--- config.mk ---
export PLATFORM = asap7
export DESIGN_NAME = uart_word_receiver
export DESIGN_NICKNAME = d
export VERILOG_FILES = /design/src/rtl/uart_word_receiver.sv
export SDC_FILE = /design/constraint.sdc
export NUM_CORES = 1
export LEC_CHECK = 0
export BUFFER_PORTS_ARGS = -buffer_cell BUFx2_ASAP7_75t_R
export CAP_MARGIN = 20
export CORE_ASPECT_RATIO = 1.25
export CORE_MARGIN = 2
export CORE_UTILIZATION = 45
export CORNER = TC
export CTS_CLUSTER_SIZE = 25
export DETAILED_ROUTE_END_ITERATION = 8
export PLACE_DENSITY = 0.65
export SETUP_SLACK_MARGIN = 30.0
export SLEW_MARGIN = 10
export SYNTH_ARGS = -nofsm -noshare
export SYNTH_HDL_FRONTEND = slang
export SYNTH_SLANG_ARGS = --single-unit
--- constraint.sdc ---
# times in ps, capacitances in fF
create_clock -name clk -period 860 [get_ports clk]
set_input_delay 43 -clock clk [delete_from_list [all_inputs] [get_ports clk]]
set_output_delay 43 -clock clk [all_outputs]
set_load 2 [all_outputs]
--- src/rtl/uart_word_receiver.sv ---
// UART receive side of the 32-bit word link: 16x oversampled 8N2 frames,
// reassembled LSB byte first into 32-bit words with a partial-word timeout.
module uart_word_receiver #(
    parameter int CLK_FREQ     = 50000000,
    parameter int BAUD         = 115200,
    parameter int OVS          = 16,
    parameter int TIMEOUT_BITS = 20
) (
    input  logic        clk,
    input  logic        rst,
    input  logic        RxD,
    output logic [31:0] dataOut,
    output logic        dataOver,
    output logic        frameError
);
    localparam int DIV  = CLK_FREQ / (BAUD * OVS);
    localparam int DW   = (DIV > 1) ? $clog2(DIV) : 1;
    localparam int SW   = $clog2(OVS);
    localparam int TO   = TIMEOUT_BITS * OVS;
    localparam int TW   = $clog2(TO + 1);
    localparam int HALF = OVS / 2 - 1;

    typedef enum logic [2:0] {
        IDLE, START, DATA, STOP1, STOP2, BRK
    } state_t;

    state_t state, state_n;

    logic          rx_meta, rxs;
    logic [DW-1:0] div_cnt;
    logic          tick;
    logic [SW-1:0] sc;
    logic [2:0]    bit_cnt;
    logic [7:0]    shreg;
    logic [1:0]    bc;
    logic [31:0]   asm_q;
    logic [TW-1:0] to_cnt;

    logic sc_clr, sc_inc, div_clr, sample, accept, ferr;
    logic sc_half, sc_last, to_run, to_hit;

    assign tick    = (div_cnt == DW'(DIV - 1));
    assign sc_half = (sc == SW'(HALF));
    assign sc_last = (sc == SW'(OVS - 1));
    assign to_run  = (state == IDLE) && rxs && (bc != 2'd0);
    assign to_hit  = to_run && tick && (to_cnt == TW'(TO - 1));

    always_comb begin
        state_n = state;
        sc_clr  = 1'b0;
        sc_inc  = 1'b0;
        div_clr = 1'b0;
        sample  = 1'b0;
        accept  = 1'b0;
        ferr    = 1'b0;
        unique case (state)
            IDLE: begin
                if (!rxs) begin
                    state_n = START;
                    sc_clr  = 1'b1;
                    div_clr = 1'b1;
                end
            end
            START: begin
                if (tick && sc_half) begin
                    sc_clr  = 1'b1;
                    state_n = rxs ? IDLE : DATA;
                end else if (tick) begin
                    sc_inc = 1'b1;
                end
            end
            DATA: begin
                if (tick && sc_last) begin
                    sc_clr = 1'b1;
                    sample = 1'b1;
                    if (bit_cnt == 3'd7) state_n = STOP1;
                end else if (tick) begin
                    sc_inc = 1'b1;
                end
            end
            STOP1, STOP2: begin
                if (tick && sc_last) begin
                    sc_clr = 1'b1;
                    if (!rxs) begin
                        ferr    = 1'b1;
                        state_n = BRK;
                    end else if (state == STOP1) begin
                        state_n = STOP2;
                    end else begin
                        accept  = 1'b1;
                        state_n = IDLE;
                    end
                end else if (tick) begin
                    sc_inc = 1'b1;
                end
            end
            BRK: begin
                if (rxs) state_n = IDLE;
            end
            default: state_n = IDLE;
        endcase
    end

    always_ff @(posedge clk) begin
        if (rst) begin
            state <= IDLE;
        end else begin
            state <= state_n;
        end
    end

    always_ff @(posedge clk) begin
        if (rst) begin
            rx_meta    <= 1'b1;
            rxs        <= 1'b1;
            div_cnt    <= '0;
            sc         <= '0;
            bit_cnt    <= '0;
            shreg      <= '0;
            bc         <= '0;
            asm_q      <= '0;
            to_cnt     <= '0;
            dataOut    <= '0;
            dataOver   <= 1'b0;
            frameError <= 1'b0;
        end else begin
            rx_meta    <= RxD;
            rxs        <= rx_meta;
            dataOver   <= 1'b0;
            frameError <= ferr;

            if (div_clr || tick) div_cnt <= '0;
            else                 div_cnt <= div_cnt + 1'b1;

            if (sc_clr)      sc <= '0;
            else if (sc_inc) sc <= sc + 1'b1;

            if (sample) begin
                shreg   <= {rxs, shreg[7:1]};
                bit_cnt <= bit_cnt + 3'd1;
            end

            // Timeout only advances while idling on a partial word
            if (!to_run || to_hit) to_cnt <= '0;
            else if (tick)         to_cnt <= to_cnt + 1'b1;

            if (ferr || to_hit) begin
                bc <= '0;
            end else if (accept) begin
                asm_q[{bc, 3'b000} +: 8] <= shreg;
                bc <= bc + 2'd1;
                if (bc == 2'd3) begin
                    dataOut  <= {shreg, asm_q[23:0]};
                    dataOver <= 1'b1;
                end
            end
        end
    end
endmodule
==> flow_summary.json, run 1 <==
{
  "status": "finished clean",
  "drtPass1Iterations": 3,
  "finalPower_uw": 220,
  "ys_types": 26,
  "fp.coreArea_um2": 130,
  "final_area_um2": 65.3,
  "power_frac_seq": 0.597,
  "slew_headroom": 0.361,
  "cts_setup_buffers": 0,
  "worst-r2r-setup-slack_ps": 467,
  "die_h_um": 16.9,
  "clock_latency_ps": 65,
  "drt-total-wl_um": 959,
  "cts_max_level": 3,
  "path_depth": 6,
  "rsz0062_at_grt": "false",
  "num_rows": 47,
  "crit_arrival_ps": 444,
  "ys_seq_area_frac": 0.455,
  "critPathCaptureType": "flop",
  "worst_slack_ps": 467,
  "drive_gt1_frac": 0.336,
  "path_buf_inv": 1,
  "via_per_inst": 6.30,
  "nets": 487,
  "ys_ff_latch": 94,
  "cp_cell_sequence": "OR2x2 > OR4x1 > OR5x1 > BUFx3 > NAND2x1 > OA211x2",
  "cts_tree": "done",
  "avgRoutedWirePerCell_um": 1.65,
  "cts_buffers": 9,
  "fin_skew_ps": 4.72,
  "r2r-end": "dataOut[31]",
  "numPortBuffers": 36,
  "worst_pin_slew_ps": 204,
  "synthesis.area_um2": 60.2,
  "clk_pin_slew_worst_paths_ps": 29,
  "setup_tns_ps": 0,
  "ant_nets": 0,
  "critPathCapture": "dataOut[31]",
  "drc_errors": 0,
  "place_ws_ps": 478,
  "place_congestion": 0.526,
  "ys_warn_count": 1,
  "rr_startpoint": "div_cnt[1]",
  "grt_max_degree": 69,
  "die-area_um2": 243,
  "syn_nets": 467,
  "pwr-share-clk": 0.364,
  "setup.worst_path.class": "reg -> reg",
  "power_switching_uw": 52.5,
  "ios": 37,
  "grt_pass1_vias": 3430,
  "p_per_area_nw_per_um2": 3360,
  "postSynthCellCount": 464,
  "crit_family": "simple AND/OR/NAND/NOR gates",
  "slew_violations": 0,
  "drtIter0Drc": 149,
  "swShare": 0.239,
  "final_hold_viol_count": 0,
  "p_int_uw": 167,
  "dpl_cell_area_um2": 63.2,
  "combPwrFrac": 0.040,
  "clock-root-buffer": "BUFx4",
  "overflow": 0,
  "cpMaxStageDelayCell": "DFFHQNx1",
  "power_leakage_nw": 62.8,
  "cts.sinks": 94,
  "startpoint": "div_cnt[1]",
  "min_path_type": "in -> reg",
  "dieWidth_um": 14.3,
  "track_usage": 0.0491,
  "setup-violations-final": 0,
  "fmax_ghz": 2.55,
  "rr_worst_depth": 6,
  "route.vias.total": 3668,
  "fin_crit_ps": 393,
  "utilization": 0.502,
  "dp_hpwl_um": 672,
  "min_from": "rst",
  "grt_pass1_wl_um": 1600,
  "cap_violations": 0,
  "n_antenna_cell": 0,
  "vdd_ir_drop_max_v": 0.00144,
  "path_max_fanout": 65,
  "syn_to_final_growth_pct": 8.47,
  "start_kind": "flop",
  "fill_cells": 698,
  "period_share": 0.456,
  "critical-path-max-stage-delay_ps": 73,
  "cp.required_ps": 912,
  "cts.path.max_buffers": 2,
  "initial_core_util": 0.463,
  "avgSynthCellArea_um2": 0.130
}
==> what timing repair did <==
| action | CTS | global route |
|---|---|---|
| resized for setup | 0 | 0 |
| hold buffers | 1 | 0 |
| endpoints found under the hold margin | 1 | 0 |
| setup endpoints to repair | 0 | 0 |
==> metrics by stage <==
| stage | instances | hold slack, ps |
|---|---|---|
| floorplan | 464 | 45.7 |
| global placement | 566 | 46.0 |
| detailed placement | 566 | 46.4 |
| CTS | 582 | 7.40 |
| global route | 582 | 6.84 |
| finish | 582 | 8.46 |
==> power groups by stage <==
stage / combinational, mW / sequential, mW / clock, mW
6_report: 0.00872 / 0.131 / 0.0799
5_1_grt: 0.00921 / 0.131 / 0.0847
4_1_cts: 0.00874 / 0.131 / 0.0813
3_5_place_dp: 0.00860 / 0.137 / 0
3_3_place_gp: 0.00859 / 0.137 / 0
2_1_floorplan: 0.00917 / 0.136 / 0
==> flip-flops by register name (all words and copies together), names as in the netlist, 2 cells and up <==
name	flops
state	3
asm_q	24
to_cnt	9
dataOut	32
bit_cnt	3
sc	4
shreg	8
bc	2
div_cnt	5
==> worst min path at each step <==
stage	endpoint	slack (ps)	depth (start not counted)
floorplan	rxs	46	1
global placement	rxs	46	1
detailed placement	rxs	46	1
CTS	rx_meta	7	2
global route	rx_meta	7	2
finish	rx_meta	8	2
==> cell usage in the layout, fill, tap and decap left out <==
| master | instances |
|---|---|
| OA21x2 | 7 |
| OR2x2 | 7 |
| BUFx24 | 1 |
| OR4x1 | 6 |
| INVx5 | 1 |
| OA211x2 | 68 |
| INVx1 | 81 |
| INVx6 | 1 |
| CKINVDCx5p33 | 1 |
| AO32x1 | 2 |
| BUFx2 | 37 |
| BUFx4 | 9 |
| XNOR2x2 | 4 |
| AOI221x1 | 1 |
| AO21x1 | 6 |
| XOR2x2 | 5 |
| NOR3x1 | 3 |
| DFFHQNx1 | 94 |
| AOI21x1 | 4 |
| OR5x1 | 10 |
| NAND2x1 | 80 |
| OA22x2 | 1 |
| OAI21x1 | 6 |
| BUFx3 | 2 |
| NOR2x1 | 5 |
| AND3x1 | 16 |
| AND2x2 | 18 |
| OR3x1 | 5 |
| AND4x1 | 3 |
| AOI211x1 | 2 |
| INVx3 | 2 |
==> kinds of logic after synthesis <==
family / after synthesis / synth area share
AOI/OAI and AO/OA: 97 / 0.187
and+or+nand+nor: 153 / 0.233
buffers and inverters: 111 / 0.101
DFF: 94 / 0.455
xor gates and xnor gates: 9 / 0.0240
==> routing by layer <==
layer | vias to the layer above | track usage | wire length [um] | share of wire
M1 | 1569 | - | - | -
M2 | 1967 | 0.110 | 419 | 0.44
M3 | 101 | 0.100 | 483 | 0.50
M4 | 31 | 0.0127 | 36 | 0.038
M5 | 0 | 0.0143 | 20 | 0.021
M6 | 0 | 0 | 0 | 0
M7 | - | 0 | 0 | 0
==> synth_stat cells (all sizes together) <==
master | instances | share of area
AO32 | 2 | 0.0039
INV | 81 | 0.059
AND3 | 16 | 0.023
NOR2 | 5 | 0.0073
AOI221 | 1 | 0.0034
AND2 | 18 | 0.026
AOI211 | 2 | 0.0058
OR2 | 7 | 0.010
OAI21 | 6 | 0.012
XNOR2 | 4 | 0.011
OA211 | 68 | 0.13
XOR2 | 5 | 0.013
OR3 | 5 | 0.0073
OA21 | 7 | 0.012
BUF | 30 | 0.042
OA22 | 1 | 0.0024
OR4 | 6 | 0.010
AO21 | 6 | 0.0087
AND4 | 3 | 0.0051
NOR3 | 3 | 0.0080
NAND2 | 80 | 0.12
DFFHQN | 94 | 0.45
AOI21 | 4 | 0.0077
OR5 | 10 | 0.019
==> area by class of cell <==
class | instances | area, um2 | area share
Multi-Input combinational cell | 259 | 26.7 | 0.409
Tap cell | 94 | 2.74 | 0.0419
Clock inverter | 5 | 0.685 | 0.0105
Inverter | 81 | 3.54 | 0.0542
Timing Repair Buffer | 39 | 2.87 | 0.0440
Sequential cell | 94 | 27.4 | 0.419
Clock buffer | 10 | 1.36 | 0.0207
(Power assumes the default switching activity.)
==> run 2, diff against run 1 <==
--- a/config.mk
+++ b/config.mk
@@ -13,7 +13,7 @@
 export CORNER = TC
 export CTS_CLUSTER_SIZE = 25
 export DETAILED_ROUTE_END_ITERATION = 8
-export PLACE_DENSITY = 0.65
+export PLACE_DENSITY = 0.67
 export SETUP_SLACK_MARGIN = 30.0
 export SLEW_MARGIN = 10
 export SYNTH_ARGS = -nofsm -noshare
==> constraint.sdc (replaced) <==
# times in ps, capacitances in fF
create_clock -name clk -period 334 [get_ports clk]
set_input_delay 16.7 -clock clk [delete_from_list [all_inputs] [get_ports clk]]
set_output_delay 16.7 -clock clk [all_outputs]
set_load 2 [all_outputs]
==> run 2 against run 1 <==
Routed wire length increased by 2.5%. Global-route usage is 0.068 points higher. Die area unchanged. Flip-flop and latch count stayed put. Sequential share of layout area decreased by 1.4 points. Worst setup slack worse by 430 ps. Hold slack got worse by 5.4 ps. Via count grew 1.8%. Largest cell class unchanged.
==> flow_summary.json, run 2 (synthesis results as in run 1) <==
{
  "status": "finished clean",
  "fmax_ghz": 3.39,
  "dp_hpwl_um": 690,
  "drtIter0Drc": 156,
  "critical-path-max-stage-delay_ps": 57,
  "syn_to_final_growth_pct": 12.2,
  "drtPass1Iterations": 4,
  "worst_slack_ps": 39.4,
  "overflow": 0,
  "rr_worst_depth": 7,
  "drt-total-wl_um": 983,
  "clock-root-buffer": "BUFx4",
  "cts_max_level": 3,
  "largestRegisters": "dataOut x32, asm_q x24, to_cnt x9",
  "die-area_um2": 243,
  "numPortBuffers": 36,
  "n_antenna_cell": 0,
  "track_usage": 0.0497,
  "die_h_um": 16.9,
  "via_per_inst": 6.20,
  "setup-violations-final": 0,
  "grt_pass1_wl_um": 1630,
  "worst_pin_slew_ps": 108,
  "period_share": 0.882,
  "place_congestion": 0.531,
  "crit_arrival_ps": 348,
  "min_path_cells": 4,
  "ant_nets": 0,
  "fin_cells": 602,
  "cp_cell_sequence": "OR2x2 > OR4x1 > BUFx3 > OR5x1 > BUFx3 > NAND2x1 > OA211x2",
  "ios": 37,
  "cp.required_ps": 387,
  "cts_buffers": 9,
  "p_per_area_nw_per_um2": 8640,
  "final_common_cell": "DFFHQNx1",
  "finalPower_uw": 584,
  "slew_headroom": 0.663,
  "initial_core_util": 0.463,
  "final_area_um2": 67.6,
  "regMostFlops": "dataOut",
  "final_hold_viol_count": 0,
  "dpl_cell_area_um2": 64.7,
  "vdd_ir_drop_max_v": 0.00420,
  "cts_tree": "done",
  "route.vias.total": 3734,
  "cap_violations": 0,
  "cts.sinks": 94,
  "dieWidth_um": 14.3,
  "start_kind": "flop",
  "power_leakage_nw": 67.3,
  "num_rows": 47,
  "fp.coreArea_um2": 130,
  "path_max_fanout": 16,
  "fin_skew_ps": 4.66,
  "grt_max_degree": 73,
  "slew_violations": 0,
  "cpMaxStageDelayCell": "DFFHQNx1",
  "clock_latency_ps": 65,
  "drive_gt1_frac": 0.370,
  "drc_errors": 0,
  "rsz0062_at_grt": "false",
  "clk_pin_slew_worst_paths_ps": 29,
  "setup.worst_path.class": "reg -> reg",
  "avgRoutedWirePerCell_um": 1.63,
  "dp.cells": 580,
  "place_ws_ps": 38.1,
  "critPathMostFrequentCell": "BUFx3",
  "critPathCaptureType": "flop",
  "largest_reg_flops": 32,
  "grt_pass1_vias": 3470,
  "fin_crit_ps": 295,
  "cts.path.max_buffers": 2,
  "min_path_type": "in -> reg",
  "final_cell_mix": "DFFHQNx1 (94), INVx1 (81), NAND2x1 (76)",
  "setup_tns_ps": 0,
  "nets": 506
}
## run 2: repair_timing
action | 4_1_cts | 5_1_grt
setup buffers | 0 | 2
hold buffers | 4 | 0
endpoints found under the setup margin | 0 | 38
gates resized for setup | 0 | 3
endpoints found under the hold margin | 7 | 0
## run 2: final timing paths
path              startpoint         to  slack, ps
setup / recovery  div_cnt[3]  asm_q[12]         39
hold / removal           rst   state[1]          3
setup reg to reg  div_cnt[3]  asm_q[12]         39
hold reg to reg      rx_meta        rxs         46
## run 2: report_power, final
| group | total (mW) | switching [mW] | internal (mW) |
|---|---|---|---|
| logic | 0.0287 | 0.0162 | 0.0124 |
| clock network | 0.221 | 0.119 | 0.101 |
| registers | 0.334 | 0.00124 | 0.333 |
| total | 0.584 | 0.137 | 0.447 |
## run 2: worst max-delay path: cells and delay by family (launching register included)
kind	cells	cell delay [ps]
buf+inv	2	64
flops	1	57
simple gates	4	132
compound gates	1	28
## run 2: layout make-up
cell class / count / area [um2]
flip-flops and latches: 94 / 27.4
fillers: 682 / 62.6
repair buffers: 58 / 4.67
inverters: 81 / 3.54
well taps: 94 / 2.74
clock inverters: 4 / 0.612
clock buffers: 12 / 1.63
multi-input cells: 259 / 27.0
## run 2: routing by layer
metal | GRT usage | vias to the layer above | wire length (um)
M7 | 0 | - | 0
M6 | 0 | 0 | 0
M5 | 0.0157 | 0 | 20
M4 | 0.0100 | 25 | 42
M3 | 0.0980 | 127 | 484
M2 | 0.117 | 1974 | 435
M1 | - | 1608 | -
## run 2: metrics by stage
| stage | hold slack [ps] | util |
|---|---|---|
| final | 3.06 | 0.519 |
| after floorplan | 26.8 | - |
| after global routing | 0.819 | 0.519 |
| after CTS | 2.19 | 0.517 |
| after detailed placement | 43.9 | 0.497 |
| after global placement | 43.6 | 0.497 |
==> run 3, diff against run 2 <==
--- a/config.mk
+++ b/config.mk
@@ -13,6 +13,7 @@
 export CORNER = TC
 export CTS_CLUSTER_SIZE = 25
 export DETAILED_ROUTE_END_ITERATION = 8
+export MAX_ROUTING_LAYER = M5
 export PLACE_DENSITY = 0.67
 export SETUP_SLACK_MARGIN = 30.0
 export SLEW_MARGIN = 10
==> run 3 against run 2 <==
Sequential share of layout area barely moved. Highest routed layer unchanged. Clock power decreased by 11%. First-iteration DRC count down 8.3%. Count of clock-buffer cells in the layout did not move. Fmax down 10%. Worst setup slack got worse by 33 ps. Largest cell class unchanged. Via count grew 0.27%. Largest power group unchanged. Critical path depth fell by 1.
==> flow_summary.json, run 3 (synthesis results as in run 1) <==
{
  "status": "finished clean",
  "startpoint": "state[1]",
  "largestRegisters": "dataOut x32, asm_q x24, to_cnt x9",
  "critPathCaptureType": "flop",
  "rr_worst_depth": 6,
  "num_rows": 47,
  "final_common_cell": "DFFHQNx1",
  "wl_m4_um": 43,
  "cts.path.max_buffers": 2,
  "grt_pass1_wl_um": 1660,
  "drt-total-wl_um": 990,
  "cts_buffers": 9,
  "cts_max_level": 3,
  "vdd_ir_drop_max_v": 0.00316,
  "dieWidth_um": 14.3,
  "final_cell_mix": "DFFHQNx1 (94), INVx1 (81), NAND2x1 (74)",
  "largest_reg_flops": 32,
  "place_congestion": 0.558,
  "wl_m3_um": 494,
  "clock_latency_ps": 65,
  "ios": 37,
  "n_antenna_cell": 0,
  "worst-r2r-setup-slack_ps": 7,
  "setup-violations-final": 0,
  "slew_violations": 0,
  "avgRoutedWirePerCell_um": 1.64,
  "r2r-end": "dataOut[24]",
  "p_per_area_nw_per_um2": 8290,
  "power_leakage_nw": 67.7,
  "clk_pin_slew_worst_paths_ps": 27,
  "fin_skew_ps": 4.02,
  "nets": 509,
  "fin_crit_ps": 327,
  "grt_pass1_vias": 3576,
  "dp.cells": 580,
  "drive_gt1_frac": 0.378,
  "cts.sinks": 94,
  "fp.coreArea_um2": 130,
  "drtPass1Iterations": 4,
  "cts_tree": "done",
  "clock-root-buffer": "BUFx4",
  "drc_errors": 0,
  "start_kind": "flop",
  "fin_cells": 605,
  "grt_max_degree": 73,
  "syn_to_final_growth_pct": 12.1,
  "path_max_fanout": 65,
  "track_usage": 0.0661,
  "route.vias.total": 3744,
  "wl_m2_um": 432,
  "critPathCapture": "dataOut[24]",
  "slew_headroom": 0.485,
  "dp_hpwl_um": 697,
  "rr_startpoint": "state[1]",
  "cap_violations": 0,
  "crit_arrival_ps": 381,
  "die-area_um2": 243,
  "initial_core_util": 0.463,
  "setup.worst_path.class": "reg -> reg",
  "drtIter0Drc": 143,
  "fmax_ghz": 3.05,
  "rsz0062_at_grt": "false",
  "overflow": 0,
  "die_h_um": 16.9,
  "worst_pin_slew_ps": 165,
  "ant_nets": 0,
  "period_share": 0.980,
  "regMostFlops": "dataOut",
  "final_hold_viol_count": 0,
  "numPortBuffers": 36,
  "min_path_type": "in -> reg",
  "via_per_inst": 6.19,
  "cp.required_ps": 387,
  "fill_cells": 691,
  "setup_tns_ps": 0
}
==> run 3: cell types whose count changed in the layout (fill, tap and decap cells not counted), sizes merged <==
cell     delta
BUF         +3
CKINVDC     -1
INV         +1
==> run 3: report_power, final <==
group          internal, mW  switching [mW]  total (mW)  leakage [nW]
combinational        0.0124          0.0162      0.0287          45.0
sequential            0.333         0.00116       0.335          20.6
clock                0.0824           0.114       0.196          2.14
total                 0.428           0.131       0.559          67.7
==> run 3: layout make-up <==
| class | count | area [um2] | area share |
|---|---|---|---|
| tap | 94 | 2.74 | 0.0406 |
| sequential | 94 | 27.4 | 0.406 |
| timing repair buffer | 61 | 4.99 | 0.0739 |
| clock buffer | 12 | 1.40 | 0.0207 |
| multi-input combinational | 259 | 27.1 | 0.401 |
| clock inverter | 4 | 0.335 | 0.00497 |
| inverter | 81 | 3.54 | 0.0525 |
==> run 3: per-stage QoR <==
step | cell area, um2 | worst slack (ps) | hold slack [ps] | utilization | power [mW]
final | 67.5 | 6.53 | 3.68 | 0.518 | 0.559
after detailed placement | 64.7 | 37.9 | 43.8 | 0.497 | 0.377
after floorplan | 61.4 | 19.8 | 26.8 | - | 0.373
after global placement | 64.7 | 40.5 | 43.7 | 0.497 | 0.377
after global routing | 67.5 | 9.47 | 0.336 | 0.518 | 0.574
after CTS | 66.8 | 38.7 | 1.64 | 0.513 | 0.562
==> run 3: worst min path at each step <==
stage / from / to / slack, ps / cells past startpoint
3_5_place_dp: RxD / rx_meta / 44 / 2
6_report: rst / state[1] / 4 / 4
4_1_cts: rst / state[1] / 2 / 4
2_1_floorplan: RxD / rx_meta / 27 / 1
5_1_grt: rst / state[1] / 0.3 / 4
3_3_place_gp: RxD / rx_meta / 44 / 2
==> run 3: worst max-delay path, stage by stage, from the launching register on <==
cell	delay [ps]
DFFHQNx1	61
NAND2x1	22
OR2x2	36
OR5x1	52
BUFx10	32
NAND2x1	30
OA211x2	31
==> run 3: repair_timing <==
action / 4_1_cts / 5_1_grt
resized for setup: 0 / 7
endpoints found under the hold margin: 7 / 0
hold buffers: 4 / 0
setup buffers: 0 / 5
setup endpoints to repair: 0 / 41
==> run 3: per-layer routing <==
metal | up-vias | share of wire | GRT usage
M7 | - | 0 | -
M6 | 0 | 0 | -
M5 | 0 | 0.019 | 0.0144
M4 | 22 | 0.043 | 0.0135
M3 | 125 | 0.50 | 0.104
M2 | 1983 | 0.44 | 0.114
M1 | 1614 | - | -
